## src/rtl/textmode_pkg.sv

```systemverilog
// Shared definitions for the text console and the textmode display stage.
// Holds the code-point width, glyph width (also the tab stop spacing), the
// character codes the console interprets, the tram word field layout helpers
// and the console FSM state type.
package textmode_pkg;

   localparam int UCPW        = 21;
   localparam int GLYPH_WIDTH = 8;

   localparam logic [UCPW-1:0] CHR_BS    = 21'h08;
   localparam logic [UCPW-1:0] CHR_TAB   = 21'h09;
   localparam logic [UCPW-1:0] CHR_LF    = 21'h0A;
   localparam logic [UCPW-1:0] CHR_CR    = 21'h0D;
   localparam logic [UCPW-1:0] CHR_SPACE = 21'h20;

   // Tram word layout: bg in the top CIDXW bits, fg just below, ucp at the bottom.
   localparam int UCP_LSB = 0;

   function automatic int bg_lsb(input int word, input int cidxw);
      return word - cidxw;
   endfunction

   function automatic int fg_lsb(input int word, input int cidxw);
      return word - 2 * cidxw;
   endfunction

   typedef enum logic [1:0] {
      ST_IDLE     = 2'd0,
      ST_CLR_LINE = 2'd1,
      ST_CLR_ALL  = 2'd2
   } console_state_t;

endpackage

```

## src/rtl/text_console_fill.sv

```systemverilog
// tram_fill: writes one constant word per cycle to a run of tram cells.
// A start pulse loads the first address, the cell count and the word; the
// address wraps from SIZE-1 back to 0. done is high during the last write.
// Ports:
//   clk, rst          clock, synchronous active-high reset
//   start             load a new run (ignored fields otherwise)
//   start_addr        first address of the run
//   count             number of cells to write (1..SIZE)
//   word              data written to every cell
//   we, addr, din     write port, one cell per cycle while active
//   done              high on the cycle of the final write
module tram_fill #(
   parameter int WORD  = 32,
   parameter int ADDRW = 11,
   parameter int SIZE  = 2000
) (
   input  logic             clk,
   input  logic             rst,
   input  logic             start,
   input  logic [ADDRW-1:0] start_addr,
   input  logic [ADDRW:0]   count,
   input  logic [WORD-1:0]  word,
   output logic             we,
   output logic [ADDRW-1:0] addr,
   output logic [WORD-1:0]  din,
   output logic             done
);

   localparam logic [ADDRW-1:0] LAST_A = ADDRW'(SIZE - 1);
   localparam logic [ADDRW:0]   ONE    = (ADDRW + 1)'(1);

   logic [ADDRW:0] remaining;

   always_ff @(posedge clk) begin
      if (rst) begin
         remaining <= '0;
      end else if (start) begin
         remaining <= count;
      end else if (remaining != '0) begin
         remaining <= remaining - ONE;
      end
   end

   always_ff @(posedge clk) begin
      if (start) begin
         addr <= start_addr;
         din  <= word;
      end else if (remaining != '0) begin
         addr <= (addr == LAST_A) ? '0 : addr + 1'b1;
      end
   end

   assign we   = (remaining != '0);
   assign done = (remaining == ONE);

endmodule

```

## src/rtl/text_console.sv

```systemverilog
// text_console: terminal-style writer feeding the textmode tram.
// Accepts Unicode code points, writes {bg, fg, ucp} words at the cursor,
// interprets LF / CR / BS (and TAB when CONSOLE_TAB_EN is defined), and
// scrolls the tram ring by advancing scroll_offs and blanking the new line.
// Optional feature macro: CONSOLE_TAB_EN (0x09 advances to the next tab stop).
// Ports:
//   clk, rst                    clock, synchronous active-high reset
//   char_valid/char_ready/ucp   character input handshake
//   colr_fg, colr_bg            colours sampled at accept / clear start
//   clear                       pulse: blank whole tram and home the cursor
//   tram_we/addr/din            registered tram write port
//   scroll_offs                 tram address of the top displayed line
//   cursor_x, cursor_y          cursor column and screen-relative row
//   busy                        a line or full clear is running
module text_console
   import textmode_pkg::*;
#(
   parameter int WORD      = 32,
   parameter int ADDRW     = 11,
   parameter int CIDXW     = 4,
   parameter int TRAM_HRES = 80,
   parameter int TRAM_VRES = 25
) (
   input  logic             clk,
   input  logic             rst,
   input  logic             char_valid,
   output logic             char_ready,
   input  logic [UCPW-1:0]  char_ucp,
   input  logic [CIDXW-1:0] colr_fg,
   input  logic [CIDXW-1:0] colr_bg,
   input  logic             clear,
   output logic             tram_we,
   output logic [ADDRW-1:0] tram_addr,
   output logic [WORD-1:0]  tram_din,
   output logic [ADDRW-1:0] scroll_offs,
   output logic [ADDRW-1:0] cursor_x,
   output logic [ADDRW-1:0] cursor_y,
   output logic             busy
);

   localparam int               SIZE   = TRAM_HRES * TRAM_VRES;
   localparam logic [ADDRW-1:0] HRES_A = ADDRW'(TRAM_HRES);
   localparam logic [ADDRW-1:0] LAST_X = ADDRW'(TRAM_HRES - 1);
   localparam logic [ADDRW-1:0] LAST_Y = ADDRW'(TRAM_VRES - 1);
   localparam logic [ADDRW:0]   SIZE_C = (ADDRW + 1)'(SIZE);
   localparam logic [ADDRW:0]   HRES_C = (ADDRW + 1)'(TRAM_HRES);

   // Sum of two in-range addresses, reduced modulo SIZE by one subtract.
   function automatic logic [ADDRW-1:0] add_mod(input logic [ADDRW-1:0] a,
                                                input logic [ADDRW-1:0] b);
      logic [ADDRW:0] s;
      s = {1'b0, a} + {1'b0, b};
      if (s >= SIZE_C) s = s - SIZE_C;
      return s[ADDRW-1:0];
   endfunction

   function automatic logic [WORD-1:0] make_word(input logic [CIDXW-1:0] bg,
                                                 input logic [CIDXW-1:0] fg,
                                                 input logic [UCPW-1:0]  ucp);
      logic [WORD-1:0] w;
      w = '0;
      w[bg_lsb(WORD, CIDXW) +: CIDXW] = bg;
      w[fg_lsb(WORD, CIDXW) +: CIDXW] = fg;
      w[UCP_LSB +: UCPW]              = ucp;
      return w;
   endfunction

   console_state_t   state, state_next;
   logic [ADDRW-1:0] line_addr;     // tram address of the cursor row's first cell
   logic [ADDRW-1:0] cursor_addr;
   logic             accept, printable, is_lf, is_cr, is_bs, newline_evt, scroll_evt;
   logic             fill_start, fill_we, fill_done;
   logic [ADDRW-1:0] fill_start_addr, fill_addr;
   logic [ADDRW:0]   fill_count;
   logic [WORD-1:0]  fill_din;
   logic             vld_p0;
   logic [ADDRW-1:0] addr_p0;
   logic [WORD-1:0]  din_p0;

   // A row never straddles the ring end (SIZE is a whole number of rows and
   // line_addr is row aligned), so a plain add is already in range.
   assign cursor_addr = line_addr + cursor_x;

   assign accept      = char_valid && char_ready;
   assign printable   = (char_ucp >= CHR_SPACE);
   assign is_lf       = (char_ucp == CHR_LF);
   assign is_cr       = (char_ucp == CHR_CR);
   assign is_bs       = (char_ucp == CHR_BS);
   assign newline_evt = is_lf || (printable && cursor_x == LAST_X);
   assign scroll_evt  = accept && newline_evt && (cursor_y == LAST_Y);

`ifdef CONSOLE_TAB_EN
   logic             is_tab;
   logic [ADDRW-1:0] tab_x;
   assign is_tab = (char_ucp == CHR_TAB);
   always_comb begin
      tab_x = (cursor_x | ADDRW'(GLYPH_WIDTH - 1)) + 1'b1;
      if (cursor_x >= LAST_X - ADDRW'(GLYPH_WIDTH - 1)) tab_x = LAST_X;
   end
`endif

   // Full clear starts at 0 for SIZE cells; line clear starts at the old
   // scroll_offs, which is exactly the newly exposed bottom line.
   always_comb begin
      fill_start      = 1'b0;
      fill_start_addr = scroll_offs;
      fill_count      = HRES_C;
      if (state == ST_IDLE && clear) begin
         fill_start      = 1'b1;
         fill_start_addr = '0;
         fill_count      = SIZE_C;
      end else if (scroll_evt) begin
         fill_start = 1'b1;
      end
   end

   tram_fill #(
      .WORD  (WORD),
      .ADDRW (ADDRW),
      .SIZE  (SIZE)
   ) u_fill (
      .clk        (clk),
      .rst        (rst),
      .start      (fill_start),
      .start_addr (fill_start_addr),
      .count      (fill_count),
      .word       (make_word(colr_bg, colr_fg, CHR_SPACE)),
      .we         (fill_we),
      .addr       (fill_addr),
      .din        (fill_din),
      .done       (fill_done)
   );

   // FSM: state register
   always_ff @(posedge clk) begin
      if (rst) state <= ST_IDLE;
      else     state <= state_next;
   end

   // FSM: next state
   always_comb begin
      state_next = state;
      unique case (state)
         ST_IDLE: begin
            if (clear)           state_next = ST_CLR_ALL;
            else if (scroll_evt) state_next = ST_CLR_LINE;
         end
         ST_CLR_LINE, ST_CLR_ALL: begin
            if (fill_done) state_next = ST_IDLE;
         end
         default: state_next = ST_IDLE;
      endcase
   end

   // FSM: outputs
   always_comb begin
      char_ready = !rst && (state == ST_IDLE) && !clear;
      busy       = (state != ST_IDLE);
   end

   // Stage p0: select the write (fill or accepted printable char)
   always_ff @(posedge clk) begin
      if (rst) begin
         vld_p0  <= 1'b0;
         addr_p0 <= '0;
         din_p0  <= '0;
      end else begin
         vld_p0 <= 1'b0;
         if (fill_we) begin
            vld_p0  <= 1'b1;
            addr_p0 <= fill_addr;
            din_p0  <= fill_din;
         end else if (accept && printable) begin
            vld_p0  <= 1'b1;
            addr_p0 <= cursor_addr;
            din_p0  <= make_word(colr_bg, colr_fg, char_ucp);
         end
      end
   end

   // Stage p1: registered tram port
   always_ff @(posedge clk) begin
      if (rst) begin
         tram_we   <= 1'b0;
         tram_addr <= '0;
         tram_din  <= '0;
      end else begin
         tram_we   <= vld_p0;
         tram_addr <= addr_p0;
         tram_din  <= din_p0;
      end
   end

   // Cursor and scroll tracking
   always_ff @(posedge clk) begin
      if (rst) begin
         cursor_x    <= '0;
         cursor_y    <= '0;
         line_addr   <= '0;
         scroll_offs <= '0;
      end else if (state == ST_CLR_ALL && fill_done) begin
         cursor_x    <= '0;
         cursor_y    <= '0;
         line_addr   <= '0;
         scroll_offs <= '0;
      end else if (accept) begin
         if (newline_evt) begin
            cursor_x  <= '0;
            line_addr <= add_mod(line_addr, HRES_A);
            if (cursor_y == LAST_Y) scroll_offs <= add_mod(scroll_offs, HRES_A);
            else                    cursor_y    <= cursor_y + 1'b1;
         end else if (is_cr) begin
            cursor_x <= '0;
         end else if (is_bs) begin
            if (cursor_x != '0) cursor_x <= cursor_x - 1'b1;
`ifdef CONSOLE_TAB_EN
         end else if (is_tab) begin
            cursor_x <= tab_x;
`endif
         end else if (printable) begin
            cursor_x <= cursor_x + 1'b1;
         end
      end
   end

endmodule
```

## config.mk

```make
export PLATFORM = ihp-sg13g2
export DESIGN_NAME = text_console
export DESIGN_NICKNAME = d
export VERILOG_FILES = /design/src/rtl/textmode_pkg.sv /design/src/rtl/text_console_fill.sv /design/src/rtl/text_console.sv
export SDC_FILE = /design/constraint.sdc
export NUM_CORES = 1
export LEC_CHECK = 0
export BUFFER_PORTS_ARGS = -buffer_cell sg13g2_buf_2
export CAP_MARGIN = 5
export CORE_MARGIN = 22
export CORE_UTILIZATION = 24
export DETAILED_ROUTE_END_ITERATION = 8
export HOLD_SLACK_MARGIN = 0.1
export PLACE_DENSITY_LB_ADDON = 0.1
export RECOVER_POWER = 50
export SETUP_SLACK_MARGIN = 0.05
export SLEW_MARGIN = 20
export SYNTH_ARGS = -nofsm -noshare
export SYNTH_HDL_FRONTEND = slang
export SYNTH_SLANG_ARGS = --single-unit
```

## constraint.sdc

```tcl
create_clock -name clk -period 2.3 [get_ports clk]
set_clock_uncertainty 0.05 [all_clocks]
set_input_delay 0.345 -clock clk [delete_from_list [all_inputs] [get_ports clk]]
set_output_delay 0.345 -clock clk [all_outputs]
set_load 0.01 [all_outputs]
```

# Word-level counts from Yosys, hierarchy flattened
# Cells that the tools add are included.
# classes
n_reduce_logical	26
addsub	10
order_cmp	3
eq_ne	12
bitwise	1
muxes	26
# op_table
cell	n
$mux W11	14
$mux W32	2
$eq A21 B4 Y1 const B	3
$add A11 B1 Y11 const B	3
$add A11 B7 Y12 const B	2
$ge A12 B11 Y1 const B	2
$mux W12	2
$sub A11 B11 Y11 const B	2
$ge A21 B6 Y1 const B	1
$eq A12 B1 Y1 const B	1
$reduce_bool A12 Y1	1
$sub A12 B1 Y12 const B	1
$add A11 B11 Y11	1
$eq A11 B11 Y1 const B	1
$eq A11 B5 Y1 const B	1
$eq A11 B7 Y1 const B	1
$reduce_bool A11 Y1	1
$sub A11 B1 Y11 const B	1
$logic_and A1 B1 Y1	9
$reduce_and A3 Y1	3
$mux W2	3
$reduce_bool A2 Y1	3
$mux W1	4
$ne A4 B2 Y1 const B	1
12 further kinds	15
# totals
ff_bits	165
output_inout_bits	79

# Longest topological paths before layout
# logic_depth
depth_word	9
ltp_mapped	10
depth_no_buf	6

# Hierarchy
# Synthesis repeated with hierarchy kept, for this count alone.
# unflattened
hier_cells	941
hier_area_um2	16855.3
# by_module_without_submodules
module	area_per_inst_um2	cells_per_inst	instances
text_console	12167.0	711	1
tram_fill	4688.3	230	1

# Least setup slack after synthesis
# OpenSTA, ideal clock, no wires.
# synth_timing
path_type	input to register
start	input port char_ucp[14]
end	register u_fill.remaining[0]
t_required_ns	2.117
path_buffers	3
setup_slack_ns	0.698
t_arrival_ns	1.419
setup_time_ns	0.133
stages	9
cell_sequence	nor4_2 -> and4_1 -> mux2_2 -> nand3_1 -> buf_1 -> nand2b_1 -> buf_8 -> buf_8 -> nor3_1
# synth_between
elab_chain_cells	8
# synth_lines
item	line	text
start, declared	text_console.sv:28	input logic [UCPW-1:0] char_ucp,
$ge A21 B6 Y1	text_console.sv:85	assign printable = (char_ucp >= CHR_SPACE);
$logic_and A1 B1 Y1	text_console.sv:89	assign newline_evt = is_lf || (printable && cursor_x == LAST_X);
$logic_or A1 B1 Y1 *	text_console.sv:89	
$logic_and A1 B1 Y1 * (2 in series)	text_console.sv:90	assign scroll_evt = accept && newline_evt && (cursor_y == LAST_Y);
$mux W1 *	text_console.sv:112	end else if (scroll_evt) begin
$mux W1 *	text_console.sv:108	if (state == ST_IDLE && clear) begin
$mux W12 / $reduce_bool A2 Y1 (equally long branches)	-	
end signal, assigned	text_console_fill.sv:38	remaining <= count;
end signal, assigned	text_console_fill.sv:40	remaining <= remaining - ONE;
end, declared	text_console_fill.sv:32	logic [ADDRW:0] remaining;
# Mark *: on every way between the ends. The rest lies on a longest branch, timed or not.
# A chain may end at the register's enable or synchronous reset.

# Final worst setup path
# layout_timing
start	input port char_ucp[20]
end	register u_fill.din[24]
# layout_between
elab_chain_cells	7
# layout_lines
item	line	text
$ge A21 B6 Y1	text_console.sv:85	
$logic_and A1 B1 Y1	text_console.sv:89	
$logic_or A1 B1 Y1 *	text_console.sv:89	
$logic_and A1 B1 Y1 * (2 in series)	text_console.sv:90	
$mux W1 *	text_console.sv:112	
$mux W1 *	text_console.sv:108	
end signal, assigned	text_console_fill.sv:47	din <= word;
end, declared	text_console_fill.sv:25	output logic [WORD-1:0] din,
# Marked as above.

==> out/qor.txt <==
Die Span X: 287.1 um
Compound-Gate Fraction of Synth Area: 9.245%
Layout area overhead: 26.53%
critical path peak fanout: 8
max-fanout violation count: 1
headroom to the max-slew limit: 85.81%
Reg2Reg Depth: 7
main combinational cell family by area after synthesis: simple AND/OR/NAND/NOR gates
DP HPWL: 24340 um
Hold Fails Final Rpt: 0
Power Density: 409.7 mW/mm^2
violated checks: fanout limit
initial antenna violation count: 0
worst-path cell with the longest stage delay: dlygate4sd3_1
GRT Residual Overflow: 0
Critical Path AT: 2270 ps
worst-path cell chain: dlygate4sd3_1 -> buf_2 -> nor4_2 -> and4_1 -> mux2_2 -> nand3_1 -> nand2b_1 -> buf_4 -> mux2_1
Max Clock Freq: 484.2 MHz
register area share after synthesis: 52.14%
# nets final: 1200
Worst R2R Setup Slack: 470 ps
number of I/O pins: 112
Hold WC Path Type: in -> reg
TritonCTS Sinks: 151
wire per inst: 26.81 um
Slew @ Worst Pin: 355.8 ps
Port-buffer cells: 104
core area: 0.05876 sq mm
Via Count: 6343
synthesis warning total: 1
RePlAce Congestion: 0.4864
CP Class: in -> reg
first-pass GRT wire length: 48070 um
# Max-Cap Violations: 0
GR Util All Layers: 5.147%
Power Total: 7.355 mW
CTS max path bufs: 3
syn avg cell area: 17.13 sq um
Critical Path Stages: 9
Lkg Pwr: 2613 nW
Tap Cells: 0
vias in the first global route: 6939
Starting DRT DRC Count: 219
Worst setup SP type: input pin
endpoint class of the critical path: register
hold depth: 2
Starting Density: 24.14%
synthesized cell area: 0.01419 sq mm
Die Area: 0.08244 sq mm
Setup-failing EPs final: 0
Slew Limit Fails: 0
Worst path top cell family by delay: simple AND/OR/NAND/NOR gates
Yosys reg bits: 151
Pre-Repair DR Iteration Count: 4
ant diodes: 0
post-synthesis mux area share: 4.502%
Critical Path Max Stage Delay: 360 ps
Worst-Skew Late Latency: 380 ps
remaining antenna violation count: 0
RSZ-0062 raised after global routing: false
Rows: 64
Die H: 287.1 um
ys flop type: dfrbpq_1
minimum clock period: 2065 ps
largest net degree at the start of global routing: 17
fin crit share: 89.79%
routed vias/inst: 5.403
cell count after synthesis: 828
share of layout cells above drive strength 1: 9.199%
status: complete, but fails checks
drt drc: 0
Yosys cell types: 38
Peak VDD IR: 5453 uV
setup TNS: 0 ps
clock slew at reported path FFs: 30 ps
Root Buffer: buf_8
simple-gate area share of the yosys netlist: 24.81%
CTS tree: done
XOR/XNOR share of the synthesized area: 3.274%
CTS Buf Count: 49
Worst Path Required: 2500 ps
Bufs and invs on worst path: 3
final WL: 31480 um
H-tree Lvls: 5
[metal layers]
layer | wire length (um) | up-vias | GRT usage (%)
Metal5 | 0 | - | 0
Metal3 | 15170 | 21 | 8.900
Metal2 | 16230 | 2815 | 11.99
Metal1 | - | 3507 | -
Metal4 | 78 | 0 | 0
[cells in the mapped netlist, types with 2 or more instances]
cell,number,share of area (%)
dfrbpq_1,151,52
nor2_1,76,3.9
nand2_1,68,3.5
a21oi_1,65,4.2
buf_1,45,2.3
o21ai_1,44,2.8
nor2b_1,43,2.7
mux2_1,33,4.2
nand3_1,31,2.0
nand4_1,30,2.3
nor3_1,30,1.9
inv_1,25,0.96
and2_1,18,1.2
xor2_1,17,1.7
and3_1,15,1.3
nor4_1,15,1.2
xnor2_1,15,1.5
or3_1,14,1.3
buf_2,13,0.83
a21o_1,10,0.90
a221oi_1,7,0.72
nand2b_1,7,0.45
a22oi_1,6,0.46
buf_8,6,1.0
and4_1,5,0.51
buf_4,5,0.51
nand2_2,5,0.38
nand3b_1,5,0.45
nor4_2,5,0.77
or4_1,5,0.51
or2_1,4,0.26
a21oi_2,2,0.20
mux2_2,2,0.28
nor2_2,2,0.15
[final cells by class]
class,instances,area [sq um]
inverters,25,136.1
multi-input cells,580,5935
repair buffers,202,1782
tie cells,158,1147
fillers,4025,40810
clock buffers,49,1504
flip-flops and latches,151,7397
clock inverters,9,48.99
[path summary, 6_finish.rpt]
| path | start | to |
|---|---|---|
| setup / recovery | char_ucp[20] | u_fill.din[24]$_DFFE_PP_ |
| hold / removal | colr_fg[3] | u_fill.din[27]$_DFFE_PP_ |
| setup reg to reg | cursor_x[0]$_SDFFE_PP0P_ | u_fill.din[24]$_DFFE_PP_ |
| hold reg to reg | din_p0[8]$_SDFFE_PP0P_ | tram_din[8]$_SDFF_PP0_ |
[timing repair]
item	in CTS	in global routing
setup buffers	0	1
endpoints found under the setup margin	0	3
hold endpoints to repair	22	1
gates resized for setup	0	0
hold buffers	22	1
[flip-flops by register name (all words and copies together), names as in the netlist]
name	count
scroll_offs	7
tram_din	29
u_fill.din	8
u_fill.addr	11
tram_we	1
state	2
tram_addr	11
cursor_x	11
cursor_y	11
addr_p0	11
vld_p0	1
din_p0	29
u_fill.remaining	12
line_addr	7
[metrics by stage]
step	cells	utilization, %	hold WS [ps]	setup WS [ps]	area, sq um
detailed placement	1092	27.47	212.0	122.1	16140
global route	1174	30.55	101.0	90.12	17950
CTS	1172	30.72	101.4	149.6	18050
finish	1174	30.55	134.1	234.8	17950
floorplan	984	-	196.4	698.0	15320
global placement	1092	27.47	210.9	171.9	16140
[cells in the final DEF, fill, tap and decap left out, types with 7 or more instances in the layout]
cell type and n:
dfrbpq_1 151, tiehi 151, buf_1 137, nor2_1 76, nand2_1 68, a21oi_1 65, o21ai_1 44, nor2b_1 43
buf_2 38, inv_1 34, buf_8 34, mux2_1 33, nand3_1 31, nand4_1 30, nor3_1 30, dlygate4sd3_1 23
and2_1 18, xor2_1 17, buf_16 16, nor4_1 15, and3_1 15, xnor2_1 15, or3_1 14, a21o_1 10
nand2b_1 7, a221oi_1 7, tielo 7
[kinds of logic after synthesis]
family,after synthesis
and+or+nand+nor,379
DFF,151
AOI/OAI and AO/OA,134
buffers and inverters,95
muxes,35
xor gates and xnor gates,32
other,2
[power breakdown]
part,internal [mW],switching (mW)
clock,2.07,0.948
sequential,3.76,0.0727
combinational,0.228,0.268
total,6.06,1.29
No activity file was read; power rests on OpenSTA's default activity.
